File: src/rtl/fg_prog_pkg.sv
// -----------------------------------------------------------------------------
// fg_prog_pkg
// Types and constants shared by the floating-gate programming sequencer.
//   state_t    : sequencer phases
//   GORS_*     : GorS switch select encodings
//   prog_cmd_t : one latched programming command
// The command field widths come from the FG_* localparams below. The
// sequencer's width parameters default to these values and must stay equal
// to them.
// -----------------------------------------------------------------------------
package fg_prog_pkg;

  localparam int FG_ISLAND_W = 2;
  localparam int FG_ROW_W    = 4;
  localparam int FG_COL_W    = 4;
  localparam int FG_PW_W     = 12;
  localparam int FG_NP_W     = 8;

  // GorS switch: route HV to the gate (injection) or to the source (tunnelling)
  localparam logic GORS_GATE   = 1'b0;
  localparam logic GORS_SOURCE = 1'b1;

  typedef enum logic [2:0] {
    ST_IDLE,
    ST_SETUP,
    ST_PULSE,
    ST_GAP,
    ST_DISCHARGE,
    ST_DONE
  } state_t;

  typedef struct packed {
    logic [FG_ISLAND_W-1:0] island;
    logic [FG_ROW_W-1:0]    row;
    logic [FG_COL_W-1:0]    col;
    logic                   mode;
    logic [FG_NP_W-1:0]     npulse;
    logic [FG_PW_W-1:0]     width;
  } prog_cmd_t;

  // A zero pulse width still produces a single-cycle pulse
  function automatic logic [FG_PW_W-1:0] eff_width(input logic [FG_PW_W-1:0] w);
    return (w == '0) ? FG_PW_W'(1) : w;
  endfunction

endpackage

File: src/rtl/fg_phase_timer.sv
// -----------------------------------------------------------------------------
// fg_phase_timer
// Loadable down-counter shared by the settle/gap/discharge and pulse-width
// phases. Loading L gives a phase of exactly L cycles: the count walks
// L, L-1, ..., 1 and then parks at 1, so no phase relies on wrap-around.
//   clk, rst_n : clock, async active-low reset
//   load       : load load_val on the next edge (wins over counting)
//   load_val   : phase length in cycles (>= 1)
//   last       : high during the final cycle of the current phase
// -----------------------------------------------------------------------------
module fg_phase_timer #(
  parameter int CNT_W = 12
) (
  input  logic             clk,
  input  logic             rst_n,
  input  logic             load,
  input  logic [CNT_W-1:0] load_val,
  output logic             last
);

  logic [CNT_W-1:0] cnt_q;

  // NOTE: clocked state uses non-blocking (<=) so every register sees pre-edge values.
  always_ff @(posedge clk or negedge rst_n) begin
    if (!rst_n) begin
      cnt_q <= '0;
    end else if (load) begin
      cnt_q <= load_val;
    end else if (cnt_q > CNT_W'(1)) begin
      cnt_q <= cnt_q - CNT_W'(1);
    end
  end

  assign last = (cnt_q == CNT_W'(1));

endmodule

File: src/rtl/fg_prog_sequencer.sv
// -----------------------------------------------------------------------------
// fg_prog_sequencer
// Sequences floating-gate programming of one indirect switch cell. One
// command selects island/row/column, GorS mode, pulse count and pulse width.
// The sequencer then steps SETUP -> (PULSE -> GAP)* -> DISCHARGE -> DONE.
// Every output is registered. The selects only load on accept, while
// mux_en is low.
//   cmd_valid/cmd_ready        : command handshake (ready only in IDLE)
//   cmd_island/row/col/mode    : target cell and injection/tunnelling mode
//   cmd_npulse, cmd_width      : pulse count (0 = dry run), cycles per pulse
//   abort                      : cut SETUP/PULSE/GAP short, go to DISCHARGE
//   island_sel/row_sel/col_sel : registered mux selects
//   gors_sel                   : GorS switch select
//   mux_en, pulse_hv           : programming mux enable, HV pulse enable
//   busy, done, aborted        : status; done is a one-cycle strobe
//   pulses_done                : complete pulses for current/last command
// -----------------------------------------------------------------------------
module fg_prog_sequencer
  import fg_prog_pkg::*;
#(
  parameter int ISLAND_W = FG_ISLAND_W,
  parameter int ROW_W    = FG_ROW_W,
  parameter int COL_W    = FG_COL_W,
  parameter int PW_W     = FG_PW_W,
  parameter int NP_W     = FG_NP_W,
  parameter int SETTLE   = 16
) (
  input  logic                clk,
  input  logic                rst_n,
  input  logic                cmd_valid,
  output logic                cmd_ready,
  input  logic [ISLAND_W-1:0] cmd_island,
  input  logic [ROW_W-1:0]    cmd_row,
  input  logic [COL_W-1:0]    cmd_col,
  input  logic                cmd_mode,
  input  logic [NP_W-1:0]     cmd_npulse,
  input  logic [PW_W-1:0]     cmd_width,
  input  logic                abort,
  output logic [ISLAND_W-1:0] island_sel,
  output logic [ROW_W-1:0]    row_sel,
  output logic [COL_W-1:0]    col_sel,
  output logic                gors_sel,
  output logic                mux_en,
  output logic                pulse_hv,
  output logic                busy,
  output logic                done,
  output logic                aborted,
  output logic [NP_W-1:0]     pulses_done
);

  localparam int SETTLE_W = $clog2(SETTLE + 1);
  localparam int TMR_W    = (PW_W > SETTLE_W) ? PW_W : SETTLE_W;

  state_t     state_q, state_d;
  prog_cmd_t  cmd_q, cmd_d;
  logic [NP_W-1:0]  pulses_d, pulses_inc;
  logic             aborted_d;
  logic             tmr_load, tmr_last;
  logic [TMR_W-1:0] tmr_val, settle_val, width_val;

  assign settle_val = TMR_W'(SETTLE);
  assign width_val  = TMR_W'(eff_width(cmd_q.width));
  assign pulses_inc = pulses_done + NP_W'(1);

  fg_phase_timer #(
    .CNT_W (TMR_W)
  ) u_timer (
    .clk      (clk),
    .rst_n    (rst_n),
    .load     (tmr_load),
    .load_val (tmr_val),
    .last     (tmr_last)
  );

  // NOTE: every always_comb output gets a default first, so no path infers a latch.
  always_comb begin
    state_d   = state_q;
    cmd_d     = cmd_q;
    pulses_d  = pulses_done;
    aborted_d = aborted;
    tmr_load  = 1'b0;
    tmr_val   = settle_val;

    unique case (state_q)
      ST_IDLE: begin
        if (cmd_valid && cmd_ready) begin
          cmd_d     = '{island: cmd_island, row: cmd_row, col: cmd_col,
                        mode: cmd_mode, npulse: cmd_npulse, width: cmd_width};
          pulses_d  = '0;
          aborted_d = 1'b0;
          tmr_load  = 1'b1;
          state_d   = ST_SETUP;
        end
      end

      ST_SETUP, ST_GAP: begin
        if (abort) begin
          aborted_d = 1'b1;
          tmr_load  = 1'b1;
          state_d   = ST_DISCHARGE;
        end else if (tmr_last) begin
          tmr_load = 1'b1;
          if (cmd_q.npulse == '0) begin
            state_d = ST_DISCHARGE;
          end else begin
            tmr_val = width_val;
            state_d = ST_PULSE;
          end
        end
      end

      ST_PULSE: begin
        // A pulse cut short by abort is not counted.
        if (abort) begin
          aborted_d = 1'b1;
          tmr_load  = 1'b1;
          state_d   = ST_DISCHARGE;
        end else if (tmr_last) begin
          pulses_d = pulses_inc;
          tmr_load = 1'b1;
          state_d  = (pulses_inc == cmd_q.npulse) ? ST_DISCHARGE : ST_GAP;
        end
      end

      ST_DISCHARGE: begin
        if (tmr_last) state_d = ST_DONE;
      end

      ST_DONE: state_d = ST_IDLE;

      default: state_d = ST_IDLE;
    endcase
  end

  // Outputs are registered from the next state, so they line up with the phase.
  // NOTE: the async reset drops pulse_hv/mux_en at once, even with clk stopped.
  always_ff @(posedge clk or negedge rst_n) begin
    if (!rst_n) begin
      state_q     <= ST_IDLE;
      cmd_q       <= '0;
      pulses_done <= '0;
      aborted     <= 1'b0;
      cmd_ready   <= 1'b1;
      busy        <= 1'b0;
      mux_en      <= 1'b0;
      pulse_hv    <= 1'b0;
      done        <= 1'b0;
    end else begin
      state_q     <= state_d;
      cmd_q       <= cmd_d;
      pulses_done <= pulses_d;
      aborted     <= aborted_d;
      cmd_ready   <= (state_d == ST_IDLE);
      busy        <= (state_d != ST_IDLE);
      mux_en      <= (state_d inside {ST_SETUP, ST_PULSE, ST_GAP, ST_DISCHARGE});
      pulse_hv    <= (state_d == ST_PULSE);
      done        <= (state_d == ST_DONE);
    end
  end

  assign island_sel = cmd_q.island;
  assign row_sel    = cmd_q.row;
  assign col_sel    = cmd_q.col;
  assign gors_sel   = cmd_q.mode ? GORS_SOURCE : GORS_GATE;

endmodule

File: config.mk
export PLATFORM = asap7
export DESIGN_NAME = fg_prog_sequencer
export DESIGN_NICKNAME = d
export VERILOG_FILES = /design/src/rtl/fg_prog_pkg.sv /design/src/rtl/fg_phase_timer.sv /design/src/rtl/fg_prog_sequencer.sv
export SDC_FILE = /design/constraint.sdc
export NUM_CORES = 1
export LEC_CHECK = 0
export BUFFER_PORTS_ARGS = -buffer_cell BUFx2_ASAP7_75t_R
export CAP_MARGIN = 25
export CORE_MARGIN = 1
export CORE_UTILIZATION = 35
export CORNER = BC
export DETAILED_ROUTE_END_ITERATION = 10
export HOLD_SLACK_MARGIN = 12.0
export PLACE_DENSITY = 0.57
export SYNTH_ARGS = -nofsm -noshare
export SYNTH_HDL_FRONTEND = slang
export SYNTH_SLANG_ARGS = --single-unit
File: constraint.sdc
# times in ps, capacitances in fF
create_clock -name clk -period 610 [get_ports clk]
set_clock_uncertainty 10 [all_clocks]
set_input_delay 183 -clock clk [delete_from_list [all_inputs] [get_ports clk]]
set_output_delay 183 -clock clk [all_outputs]
set_load 0.5 [all_outputs]
==> PnR_summary.wiki, run 1 <==
{| class="wikitable"
! Metric !! Value
|-
| Delay of the slowest cell on the worst path || approximately 64 ps
|-
| Start point of the critical path || pulses_done[0]
|-
| Die Span X || ~14 um
|-
| Final total negative setup slack || 0 ps
|-
| Data arrival time of the worst path || 154 ps
|-
| Height of the die || 13.91 um
|-
| Worst-Margin Slew || ~230 ps
|-
| HPWL Detailed || 682.3 um
|-
| Total number of yosys warnings || 1
|-
| Post-detailed-placement cell area || around 57 um2
|-
| Total standard cell area after synthesis || 49.62 um2
|-
| Max stage delay cell, worst path || DFFASRHQNx1_ASAP7_75t_R
|-
| Result of the run || finished, final reports clean
|-
| Leading area contributor after synthesis || DFFASRHQNx1_ASAP7_75t_R
|-
| Power per cell area || around 12,000 nW/um2
|-
| Number of nets with antenna violations after detailed routing || 0
|-
| Share of synthesized area occupied by flip-flops and latches || between 40% and 50%
|-
| Post-cts repair resize count || 0
|-
| RSZ-0062 raised after global routing || no
|-
| Placed Cells || 524
|-
| Final hold slack || 29.41 ps
|-
| Cell family contributing the most delay on the critical path || flip-flops
|-
| Root buffer cell || BUFx4_ASAP7_75t_R
|-
| Non-Filler Instances || 540
|-
| Floorplan die area || just under 200 um2
|-
| Diodes inserted || 0
|-
| Via density per instance || 6.374
|-
| Count of state elements after synthesis || 60
|-
| Fraction of the core area covered by cells at the end of the flow || about 43%
|-
| FF-to-FF setup slack || 341 ps
|-
| DRT Wirelength || 945 um
|-
| Hold Crit Start || cmd_q[8]
|-
| Std-Cell Rows || 43
|-
| Hold-fix buffers, CTS || 0
|-
| Gp weighted congestion || roughly 0.51
|-
| Crit Path Category || flip-flop to output port
|-
| Buffers from clock root to sink, at most || 2
|-
| Max-slew violation total from the final report || 0
|-
| Nets || 484
|-
| Fin area || between 50 and 60 um2
|-
| Overall via count from detail_route || roughly 3,400
|-
| Post-route minimum period || 346.6 ps
|-
| Layout cell share with drive strength beyond 1 || 30.62%
|-
| Number of hold violations in the final report || 0
|-
| Wire length of the first global-routing pass || 1.540 mm
|-
| Max Clk Rate || a little under 3000 MHz
|-
| Cell leakage power || between 20 and 30 nW
|-
| DR pass1 iterations || 3
|-
| Total buffers and inverters traversed by the critical path || 2
|-
| Post-placement worst setup slack || between 200 and 250 ps
|-
| Cell count after synthesis || ~350
|-
| Area Growth Syn to Fin || 18.54%
|-
| Number of buffers created by CTS || 9
|-
| Critical path peak fanout || 9
|-
| Clock latency on the worst-skew pair || around 46 ps
|-
| Initial Util || around 36%
|-
| DRT iter0 DRCs || 70
|-
| GRT overflow || 0
|-
| Worst slew margin || slightly below 30%
|-
| Clock tree from TritonCTS || built
|-
| Synth area leaders || DFFASRHQNx1_ASAP7_75t_R 46%, AO21x1_ASAP7_75t_R 6.9%, NOR2x1_ASAP7_75t_R 6.2%, AND2x2_ASAP7_75t_R 4.2%, INVx1_ASAP7_75t_R 3.3%
|-
| Vias in the first global route || approximately 3,200
|-
| Number of fillers in the final layout || 720
|-
| Post-Syn Area per Cell || around 0.14 um2
|-
| Core region area || about 140 um2
|-
| Kind of capture point of the worst setup path || output port
|-
| GRT Total Usage || between 6 and 7%
|-
| Pin count of the biggest net entering global routing || just over 60
|-
| Number of top-level pins || 60
|-
| Post-CTS clock slew at the launch and capture registers of the worst setup and hold paths || roughly 16 ps
|-
| Max cap viols || 0
|-
| PnR Total Power || 0.7083 mW
|-
| Setup bufs post-CTS || 0
|-
| Worst Slack Setup Final || between 200 and 300 ps
|-
| Post-route fraction of the period consumed by the critical path || 56.82%
|-
| WL/cell || approximately 1.8 um
|-
| Maximum resistive drop on vdd || 2.608 mV
|-
| Number of distinct standard cells referenced by the synthesized netlist || 32
|-
| Class of the most critical hold timing path || flip-flop to flip-flop
|-
| Sequence of cells on the critical path || INVx1 > BUFx2
|-
| Number of buffer cells added on primary ports || 59
|-
| # clock sinks || 60
|-
| Worst Path Required || 417 ps
|-
| Worst reg2reg path startpoint || pulses_done[2]
|-
| Top-area cell type share of the netlist area || 45.84%
|-
| Post-route DRC violation count || 0
|-
| Number of H-tree levels || 3
|-
| Critical Path Start Type || flip-flop
|-
| Setup violators final || 0
|}
[cell families after synthesis]
group | after synthesis | synth area share [%]
AO/OA/AOI/OAI | 82 | 17.95
AND/OR/NAND/NOR | 124 | 23.71
XOR/XNOR | 14 | 4.525
other | 1 | 0.08816
buffers and inverters | 66 | 7.875
flip-flops | 60 | 45.84
[cell type report]
cell class / instances / area [um2] / share of cell area (%)
clock buffers: 14 / 1.808 / 3.074
clock inverters: 2 / 0.1604 / 0.2727
inverters: 38 / 1.662 / 2.826
multi-input cells: 220 / 22.92 / 38.97
flip-flops and latches: 60 / 22.74 / 38.67
well taps: 86 / 2.508 / 4.264
tie cells: 60 / 2.624 / 4.462
repair buffers: 60 / 4.389 / 7.462
[flip-flops by register name, indices dropped and copies added, names as in the netlist]
register and count:
busy 1, done 1, state_q 3, cmd_ready 1, island_sel 2, aborted 1, cmd_q 21, row_sel 4
pulses_done 8, pulse_hv 1, col_sel 4, u_timer.cnt_q 12, mux_en 1
[cell usage after synthesis]
library cell and n:
DFFASRHQNx1_ASAP7_75t_R 60, AO21x1_ASAP7_75t_R 39, INVx1_ASAP7_75t_R 38, NOR2x1_ASAP7_75t_R 35, AND2x2_ASAP7_75t_R 24, BUFx2_ASAP7_75t_R 22
AND4x1_ASAP7_75t_R 16, NAND2x1_ASAP7_75t_R 12, OR3x1_ASAP7_75t_R 12, OAI21x1_ASAP7_75t_R 10, AND3x1_ASAP7_75t_R 9, OA22x2_ASAP7_75t_R 8
AND5x1_ASAP7_75t_R 7, AOI21x1_ASAP7_75t_R 7, XNOR2x2_ASAP7_75t_R 7, XOR2x2_ASAP7_75t_R 7, OA21x2_ASAP7_75t_R 6, AO32x1_ASAP7_75t_R 4
BUFx3_ASAP7_75t_R 4, OA211x2_ASAP7_75t_R 3, OR2x2_ASAP7_75t_R 3, OR4x1_ASAP7_75t_R 3, BUFx6f_ASAP7_75t_R 2, AND5x2_ASAP7_75t_R 1
AO211x2_ASAP7_75t_R 1, AOI211x1_ASAP7_75t_R 1, NAND3x2_ASAP7_75t_R 1, OA31x2_ASAP7_75t_R 1, OA33x2_ASAP7_75t_R 1, OAI22x1_ASAP7_75t_R 1
OR5x1_ASAP7_75t_R 1, TIEHIx1_ASAP7_75t_R 1
[metal layers]
| metal | vias to the layer above | wire length (um) | track usage, % |
|---|---|---|---|
| M5 | 0 | 31 | 2.354 |
| M3 | 176 | 427 | 11.03 |
| M1 | 1315 | - | - |
| M2 | 1914 | 392 | 14.44 |
| M7 | - | 0 | 0 |
| M4 | 37 | 93 | 3.283 |
| M6 | 0 | 0 | 0 |
[cells in the final DEF, fill, tap and decap left out, types with 4 or more instances in the layout]
cell / count
NOR2x1_ASAP7_75t_R: 35
AOI21x1_ASAP7_75t_R: 7
DFFASRHQNx1_ASAP7_75t_R: 60
OA21x2_ASAP7_75t_R: 6
AND2x2_ASAP7_75t_R: 24
XOR2x2_ASAP7_75t_R: 7
NAND2x1_ASAP7_75t_R: 12
AO32x1_ASAP7_75t_R: 4
BUFx4_ASAP7_75t_R: 9
AND3x1_ASAP7_75t_R: 9
AND5x1_ASAP7_75t_R: 7
OR3x1_ASAP7_75t_R: 12
AND4x1_ASAP7_75t_R: 16
INVx1_ASAP7_75t_R: 38
TIEHIx1_ASAP7_75t_R: 60
BUFx2_ASAP7_75t_R: 60
AO21x1_ASAP7_75t_R: 39
XNOR2x2_ASAP7_75t_R: 7
OA22x2_ASAP7_75t_R: 8
OAI21x1_ASAP7_75t_R: 10
[report_power, final]
part	internal, mW	total [mW]	switching [mW]
clock network	0.0755	0.132	0.0561
registers	0.210	0.264	0.0540
logic	0.167	0.313	0.146
total	0.452	0.708	0.256
[worst register-to-register path, stage by stage (launching register included)]
cell and delay, ps:
DFFASRHQNx1_ASAP7_75t_R 66, OR4x1_ASAP7_75t_R 52, XNOR2x2_ASAP7_75t_R 27, AND4x1_ASAP7_75t_R 27, AND5x1_ASAP7_75t_R 32, OAI21x1_ASAP7_75t_R 15
OA211x2_ASAP7_75t_R 36
[path summary, 6_finish.rpt]
| check | cells past startpoint | to |
|---|---|---|
| worst max-delay path | 2 | pulses_done[0] |
| min in group asynchronous | 1 | busy |
| worst max register to register | 6 | pulse_hv |
| max in group asynchronous | 1 | cmd_ready |
| worst min-delay path | 1 | u_timer.cnt_q[8] |
| worst min register to register | 1 | u_timer.cnt_q[8] |
(Power assumes the default switching activity.)
==> run 2: changes to the inputs <==
==> constraint.sdc (replaced) <==
# times in ps, capacitances in fF
create_clock -name clk -period 356 [get_ports clk]
set_clock_uncertainty 10 [all_clocks]
set_input_delay 106.8 -clock clk [delete_from_list [all_inputs] [get_ports clk]]
set_output_delay 106.8 -clock clk [all_outputs]
set_load 0.5 [all_outputs]
==> run 2 against run 1 <==
  * Global-route usage rose by 0.056 points
  * Count of clock-buffer cells in the layout fell by 2
  * Non-clock buffer count rose by 2
  * Critical endpoint unchanged
  * First-iteration DRC count rose by 8.6%
  * Register-to-register slack got worse by 250 ps
  * Routed wire length rose by 0.42%
  * Clock power rose by 55%
  * Sequential power rose by 72%
  * Largest power group unchanged
  * Sequential share of layout area did not move
  * Critical path type unchanged
  * Combinational power rose by 72%
  * Critical path depth did not move
  * Hold slack improved by 1.4 ps
==> PnR_summary.wiki, run 2 (synthesis gave the netlist of run 1 again) <==
{| class="wikitable"
! Metric !! Value
|-
| Result of the run || finished, final reports clean (unchanged)
|-
| Post-route minimum period || 268.2 ps
|-
| Post-cts repair resize count || 0 (unchanged)
|-
| Setup violators final || 0 (unchanged)
|-
| Number of top-level pins || 60 (unchanged)
|-
| WL/cell || 1.754 um (was 1.750 um)
|-
| GRT overflow || 0 (unchanged)
|-
| Worst Path Required || 239 ps (was 417 ps)
|-
| Class of the most critical hold timing path || flip-flop to flip-flop (unchanged)
|-
| Number of buffer cells added on primary ports || 59 (unchanged)
|-
| Max-slew violation total from the final report || 0 (unchanged)
|-
| DRT iter0 DRCs || 76 (was 70)
|-
| Post-placement worst setup slack || 85.60 ps (was 225.0 ps)
|-
| Placed Cells || 526 (was 524)
|-
| Combined area of the multi-input logic cells || 22.92 um2 (unchanged)
|-
| Area Growth Syn to Fin || 18.54% (unchanged)
|-
| Max stage delay cell, worst path || DFFASRHQNx1_ASAP7_75t_R (unchanged)
|-
| Worst-Margin Slew || 172.8 ps (was 225.5 ps)
|-
| Register with the most flip-flops || cmd_q (unchanged)
|-
| Gp weighted congestion || 0.5238 (was 0.5144)
|-
| Clock latency on the worst-skew pair || 48 ps (was 46 ps)
|-
| Pin count of the biggest net entering global routing || 61 (unchanged)
|-
| Worst reg2reg path startpoint || pulses_done[2] (unchanged)
|-
| Worst Slack Setup Final || 87.85 ps (was 263.4 ps)
|-
| Count of cells along the worst hold path || 1 (unchanged)
|-
| Post-route DRC violation count || 0 (unchanged)
|-
| # clock sinks || 60 (unchanged)
|-
| DR pass1 iterations || 4 (was 3)
|-
| Floorplan die area || 193.4 um2 (unchanged)
|-
| Fraction of the core area covered by cells at the end of the flow || 42.64% (unchanged)
|-
| Cell leakage power || 28.15 nW (was 28.12 nW)
|-
| Final hold slack || 30.81 ps (was 29.41 ps)
|-
| Nets || 486 (was 484)
|-
| Via density per instance || 6.303 (was 6.374)
|-
| Critical Path Start Type || flip-flop (unchanged)
|-
| Power per cell area || 20,320 nW/um2 (was 12,040 nW/um2)
|-
| Post-detailed-placement cell area || 57.08 um2 (was 56.85 um2)
|-
| Die Span X || 13.91 um (unchanged)
|-
| Root buffer cell || BUFx4_ASAP7_75t_R (unchanged)
|-
| Std-Cell Rows || 43 (unchanged)
|-
| Kind of capture point of the worst setup path || output port (unchanged)
|-
| DRT Wirelength || 949 um (was 945 um)
|-
| Delay of the slowest cell on the worst path || 64 ps (about the same)
|-
| Initial Util || 35.97% (unchanged)
|-
| Max cap viols || 0 (unchanged)
|-
| Non-Filler Instances || 541 (was 540)
|-
| FF-to-FF setup slack || 88 ps (was 341 ps)
|-
| Clock tree from TritonCTS || built (unchanged)
|-
| Number of H-tree levels || 3 (unchanged)
|-
| Overall via count from detail_route || 3,410 (was 3,442)
|-
| Final total negative setup slack || 0 ps (unchanged)
|-
| Critical path peak fanout || 9 (unchanged)
|-
| Hold-fix buffers, CTS || 0 (unchanged)
|-
| Setup bufs post-CTS || 0 (unchanged)
|-
| Reg-to-Reg End || pulse_hv (unchanged)
|-
| Hold Crit Start || cmd_q[8] (unchanged)
|-
| Worst slew margin || 46.01% (was 29.52%)
|-
| Post-route fraction of the period consumed by the critical path || 75.32%
|-
| Flip-flop count of the largest register, all copies and words added || 21 (unchanged)
|-
| Number of cell instances on the worst register-to-register path || 6 (unchanged)
|-
| Max Clk Rate || 3729 MHz
|-
| Height of the die || 13.91 um (unchanged)
|-
| Crit Path Category || flip-flop to output port (unchanged)
|-
| Post-CTS clock slew at the launch and capture registers of the worst setup and hold paths || 15 ps (was 16 ps)
|-
| PnR Total Power || 1.195 mW (was 0.7083 mW)
|-
| Wire length of the first global-routing pass || 1.535 mm (was 1.540 mm)
|-
| RSZ-0062 raised after global routing || no (unchanged)
|-
| Maximum resistive drop on vdd || 4.626 mV (was 2.608 mV)
|-
| Layout cell share with drive strength beyond 1 || 30.77% (was 30.62%)
|-
| Vias in the first global route || 3,231 (was 3,223)
|-
| Number of buffers created by CTS || 9 (unchanged)
|-
| Data arrival time of the worst path || 151 ps (was 154 ps)
|-
| Number of nets with antenna violations after detailed routing || 0 (unchanged)
|-
| Diodes inserted || 0 (unchanged)
|-
| Core region area || 137.9 um2 (unchanged)
|-
| GRT Total Usage || 6.317% (was 6.260%)
|-
| Buffers from clock root to sink, at most || 2 (unchanged)
|-
| Number of hold violations in the final report || 0 (unchanged)
|-
| Number of fillers in the final layout || 737 (was 720)
|-
| HPWL Detailed || 684 um (was 682.3 um)
|-
| Leading cell types in the layout, fill and taps excluded || 60 x DFFASRHQNx1_ASAP7_75t_R, 60 x TIEHIx1_ASAP7_75t_R, 59 x BUFx2_ASAP7_75t_R, 39 x AO21x1_ASAP7_75t_R, 38 x INVx1_ASAP7_75t_R (was 60 x DFFASRHQNx1_ASAP7_75t_R, 60 x TIEHIx1_ASAP7_75t_R, 60 x BUFx2_ASAP7_75t_R, 39 x AO21x1_ASAP7_75t_R, 38 x INVx1_ASAP7_75t_R)
|-
| Fin area || 58.82 um2 (unchanged)
|-
| Registers with the highest flip-flop counts || cmd_q (21), u_timer.cnt_q (12), pulses_done (8) (unchanged)
|-
| Terminating pin of the worst hold path || u_timer.cnt_q[8] (unchanged)
|-
| Register area || 22.74 um2 (unchanged)
|-
| Sequence of cells on the critical path || INVx1 > BUFx2 (unchanged)
|}
-- run 2: report_power, final --
| group | internal, mW | switching [mW] | total, mW |
|---|---|---|---|
| registers | 0.360 | 0.0927 | 0.453 |
| logic | 0.286 | 0.251 | 0.537 |
| clock network | 0.108 | 0.0969 | 0.205 |
-- run 2: worst max path at each step --
stage,end,cells past startpoint,slack (ps),start
3_5_place_dp,pulses_done[6],6,86,cmd_valid
5_1_grt,pulses_done[0],2,79,pulses_done[0]
3_3_place_gp,pulses_done[6],6,88,cmd_valid
4_1_cts,pulses_done[0],2,86,pulses_done[0]
6_report,pulses_done[0],2,88,pulses_done[0]
2_1_floorplan,u_timer.cnt_q[0],6,114,cmd_valid
-- run 2: cell type report --
cell class              count  area share (%)
tie cells                  60           4.462
clock inverters             3          0.3966
flip-flops and latches     60           38.67
multi-input cells         220           38.97
clock buffers              12           2.553
well taps                  86           4.264
inverters                  38           2.826
repair buffers             62           7.858
-- run 2: per-layer routing --
metal,global-route usage (%),wire [um],share of wire (%)
M2,14.11,394,42
M3,11.11,417,44
M4,3.160,96,10
M5,3.061,40,4.2
M6,0,1,0.11
M7,0,0,0
-- run 2: critical path, delay by kind of cell, from the launching register on --
| family | cells | cell delay [ps] |
|---|---|---|
| flip-flops | 1 | 64 |
| buffers and inverters | 2 | 41 |
==> run 3: changes to the inputs <==
==> constraint.sdc (replaced) <==
# times in ps, capacitances in fF
create_clock -name clk -period 255 [get_ports clk]
set_clock_uncertainty 10 [all_clocks]
set_input_delay 76.5 -clock clk [delete_from_list [all_inputs] [get_ports clk]]
set_output_delay 76.5 -clock clk [all_outputs]
set_load 0.5 [all_outputs]
==> run 3 against run 2 <==
  * Register-to-register slack got worse by 80 ps
  * Die area unchanged
  * Count of clock-buffer cells in the layout decreased by 1
  * Non-clock buffer count increased by 15
  * Global-route usage decreased by 0.077 points
  * Cell count increased by 3.0%
  * Combinational power increased by 47%
  * Total power increased by 43%
  * Largest power group unchanged
  * Core utilization increased by 1.1 points
  * Routed wire length increased by 0.42%
  * Highest routed layer is now M5
  * Final area increased by 2.7%
==> PnR_summary.wiki, run 3 (synthesis gave the netlist of run 1 again) <==
{| class="wikitable"
! Metric !! Value
|-
| Clock network fraction of design power || 17.7% (was 17.2%)
|-
| Leading cell types in the layout, fill and taps excluded || 60 x DFFASRHQNx1_ASAP7_75t_R, 60 x TIEHIx1_ASAP7_75t_R, 59 x BUFx2_ASAP7_75t_R, 39 x AO21x1_ASAP7_75t_R, 38 x INVx1_ASAP7_75t_R (unchanged)
|-
| Cell leakage power || 30.20 nW (was 28.15 nW)
|-
| DRT iter0 DRCs || 65 (was 76)
|-
| Result of the run || finished, final reports clean (unchanged)
|-
| Data arrival time of the worst path || 279 ps (was 151 ps)
|-
| Core region area || 137.9 um2 (unchanged)
|-
| Worst Path Required || 287 ps (was 239 ps)
|-
| Placed Cells || 540 (was 526)
|-
| Post-cts repair resize count || 0 (unchanged)
|-
| Vias in the first global route || 3,262 (was 3,231)
|-
| Die Span X || 13.91 um (unchanged)
|-
| Combinational power share || 46.0% (was 44.9%)
|-
| Worst slew margin || 77.79% (was 46.01%)
|-
| Non-Filler Instances || 557 (was 541)
|-
| Number of H-tree levels || 3 (unchanged)
|-
| Post-route minimum period || between 200 and 250 ps
|-
| Setup violators final || 0 (unchanged)
|-
| Critical Path Start Type || flip-flop (unchanged)
|-
| Registers with the highest flip-flop counts || cmd_q (21), u_timer.cnt_q (12), pulses_done (8) (unchanged)
|-
| Number of buffers created by CTS || 9 (unchanged)
|-
| Total buffers and inverters traversed by the critical path || 1 (was 2)
|-
| Clock latency on the worst-skew pair || 47 ps (was 48 ps)
|-
| Switching power total || 0.6393 mW (was 0.4401 mW)
|-
| Max Clk Rate || about 4000 MHz
|-
| Max-slew violation total from the final report || 0 (unchanged)
|-
| Maximum resistive drop on vdd || 5.625 mV (was 4.626 mV)
|-
| Overall via count from detail_route || 3,524 (was 3,410)
|-
| Post-route DRC violation count || 0 (unchanged)
|-
| Clock tree from TritonCTS || built (unchanged)
|-
| Switching portion of total power || 37.34% (was 36.83%)
|-
| GRT overflow || 0 (unchanged)
|-
| Post-detailed-placement cell area || 58.42 um2 (was 57.08 um2)
|-
| Delay of the slowest cell on the worst path || 53 ps (was 64 ps)
|-
| DRT Wirelength || 953 um (was 949 um)
|-
| Gp weighted congestion || 0.5203 (was 0.5238)
|-
| Diodes inserted || 0 (unchanged)
|-
| Floorplan die area || 193.4 um2 (unchanged)
|-
| Post-route fraction of the period consumed by the critical path || between 90% and 100%
|-
| Cell family contributing the most delay on the critical path || simple AND/OR/NAND/NOR gates (was flip-flops)
|-
| GRT Total Usage || 6.240% (was 6.317%)
|-
| Final total negative setup slack || 0 ps (unchanged)
|-
| Fin area || 60.39 um2 (was 58.82 um2)
|-
| Buffers from clock root to sink, at most || 2 (unchanged)
|-
| Hold-fix buffers, CTS || 0 (unchanged)
|-
| Class of the most critical hold timing path || primary input to asynchronous set/reset pin (was flip-flop to flip-flop)
|-
| Number of top-level pins || 60 (unchanged)
|-
| Nets || 501 (was 486)
|-
| Area Growth Syn to Fin || 21.72% (was 18.54%)
|-
| Internal power contribution || 1.073 mW (was 0.7549 mW)
|-
| Number of hold violations in the final report || 0 (unchanged)
|-
| Kind of capture point of the worst setup path || flip-flop (was output port)
|-
| # clock sinks || 60 (unchanged)
|-
| Number of buffer cells added on primary ports || 59 (unchanged)
|-
| Crit Path Category || flip-flop to flip-flop (was flip-flop to output port)
|-
| Worst-Margin Slew || 71.06 ps (was 172.8 ps)
|-
| Max cap viols || 0 (unchanged)
|-
| Power per cell area || 28,350 nW/um2 (was 20,320 nW/um2)
|-
| Flip-flop count of the largest register, all copies and words added || 21 (unchanged)
|-
| Relative contribution of sequential cells to total power || 36.3% (was 37.9%)
|-
| WL/cell || 1.711 um (was 1.754 um)
|-
| DR pass1 iterations || 2 (was 4)
|-
| Root buffer cell || BUFx4_ASAP7_75t_R (unchanged)
|-
| Height of the die || 13.91 um (unchanged)
|-
| Pin count of the biggest net entering global routing || 30 (was 61)
|-
| Max stage delay cell, worst path || DFFASRHQNx1_ASAP7_75t_R (unchanged)
|-
| Wire length of the first global-routing pass || 1.550 mm (was 1.535 mm)
|-
| Number of fillers in the final layout || 713 (was 737)
|-
| HPWL Detailed || 729.1 um (was 684 um)
|-
| Std-Cell Rows || 43 (unchanged)
|-
| RSZ-0062 raised after global routing || no (unchanged)
|-
| Number of nets with antenna violations after detailed routing || 0 (unchanged)
|-
| Critical path peak fanout || 5 (was 9)
|-
| Register with the most flip-flops || cmd_q (unchanged)
|-
| Most common cell on crit path || OAI21x1_ASAP7_75t_R
|-
| Post-CTS clock slew at the launch and capture registers of the worst setup and hold paths || 17 ps (was 15 ps)
|-
| Via density per instance || 6.327 (was 6.303)
|-
| Layout cell share with drive strength beyond 1 || 33.12% (was 30.77%)
|-
| Sequence of cells on the critical path || OR4x1 > BUFx3 > OAI21x1 > AND4x1 > AND5x1 > OAI21x1 > OA211x2 (was INVx1 > BUFx2)
|-
| Initial Util || 35.97% (unchanged)
|}
[run 3: changes by cell type in the layout (fill, tap and decap cells not counted), sizes merged]
| cell | delta |
|---|---|
| BUF | +14 |
| INV | +2 |
[run 3: metrics by stage]
step                util (%)  total power, mW  setup WS [ps]  hold slack (ps)
floorplan                  -            1.296          15.69            29.80
global placement       42.36            1.417          14.73            31.54
detailed placement     42.36            1.421          10.46            31.01
CTS                    43.72            1.724          6.514            21.40
global route           43.78            1.781         0.4014            19.35
finish                 43.78            1.712          7.626            20.85
[run 3: per-layer routing]
metal  up-vias  routed length [um]  GRT usage, %
M2        1947                 402         14.52
M5           0                  31         2.312
M6           0                   0             0
M1        1349                   -             -
M7           -                   0             0
M3         194                 425         11.16
M4          34                  94         2.934
[run 3: power by group through the flow]
stage | logic (mW) | registers [mW] | clock network, mW
global placement | 0.786 | 0.631 | 0
finish | 0.787 | 0.622 | 0.303
global route | 0.829 | 0.632 | 0.320
detailed placement | 0.790 | 0.631 | 0
CTS | 0.792 | 0.623 | 0.309
floorplan | 0.683 | 0.612 | 0
[run 3: final timing paths]
path	slack, ps	end	startpoint	depth (start not counted)
max	8	pulse_hv	pulses_done[3]	7
min	21	pulse_hv	rst_n	1
max reg2reg	8	pulse_hv	pulses_done[3]	7
min reg2reg	29	u_timer.cnt_q[8]	cmd_q[8]	1
max in group asynchronous	161	row_sel[0]	rst_n	2
min in group clk	29	u_timer.cnt_q[8]	cmd_q[8]	1
[run 3: layout make-up]
cell class                      count  area (um2)  area share (%)
Tie cell                           60       2.624           4.346
Inverter                           38       1.662           2.752
Timing Repair Buffer               77       6.051           10.02
Clock buffer                       11       1.385           2.294
Clock inverter                      5      0.4957          0.8209
Sequential cell                    60       22.74           37.66
Multi-Input combinational cell    220       22.92           37.95
Tap cell                           86       2.508           4.153
[run 3: worst register-to-register path, delay by kind of cell (launching register included)]
family	cells	stage delay, ps
buffers and inverters	1	22
and+or+nand+nor	3	101
AOI/OAI and AO/OA	3	58
DFF	1	53
[run 3: repair_timing]
item                                    in CTS  in global routing
endpoints found under the hold margin        0                  0
setup buffers                                0                  1
endpoints found under the setup margin       0                  1
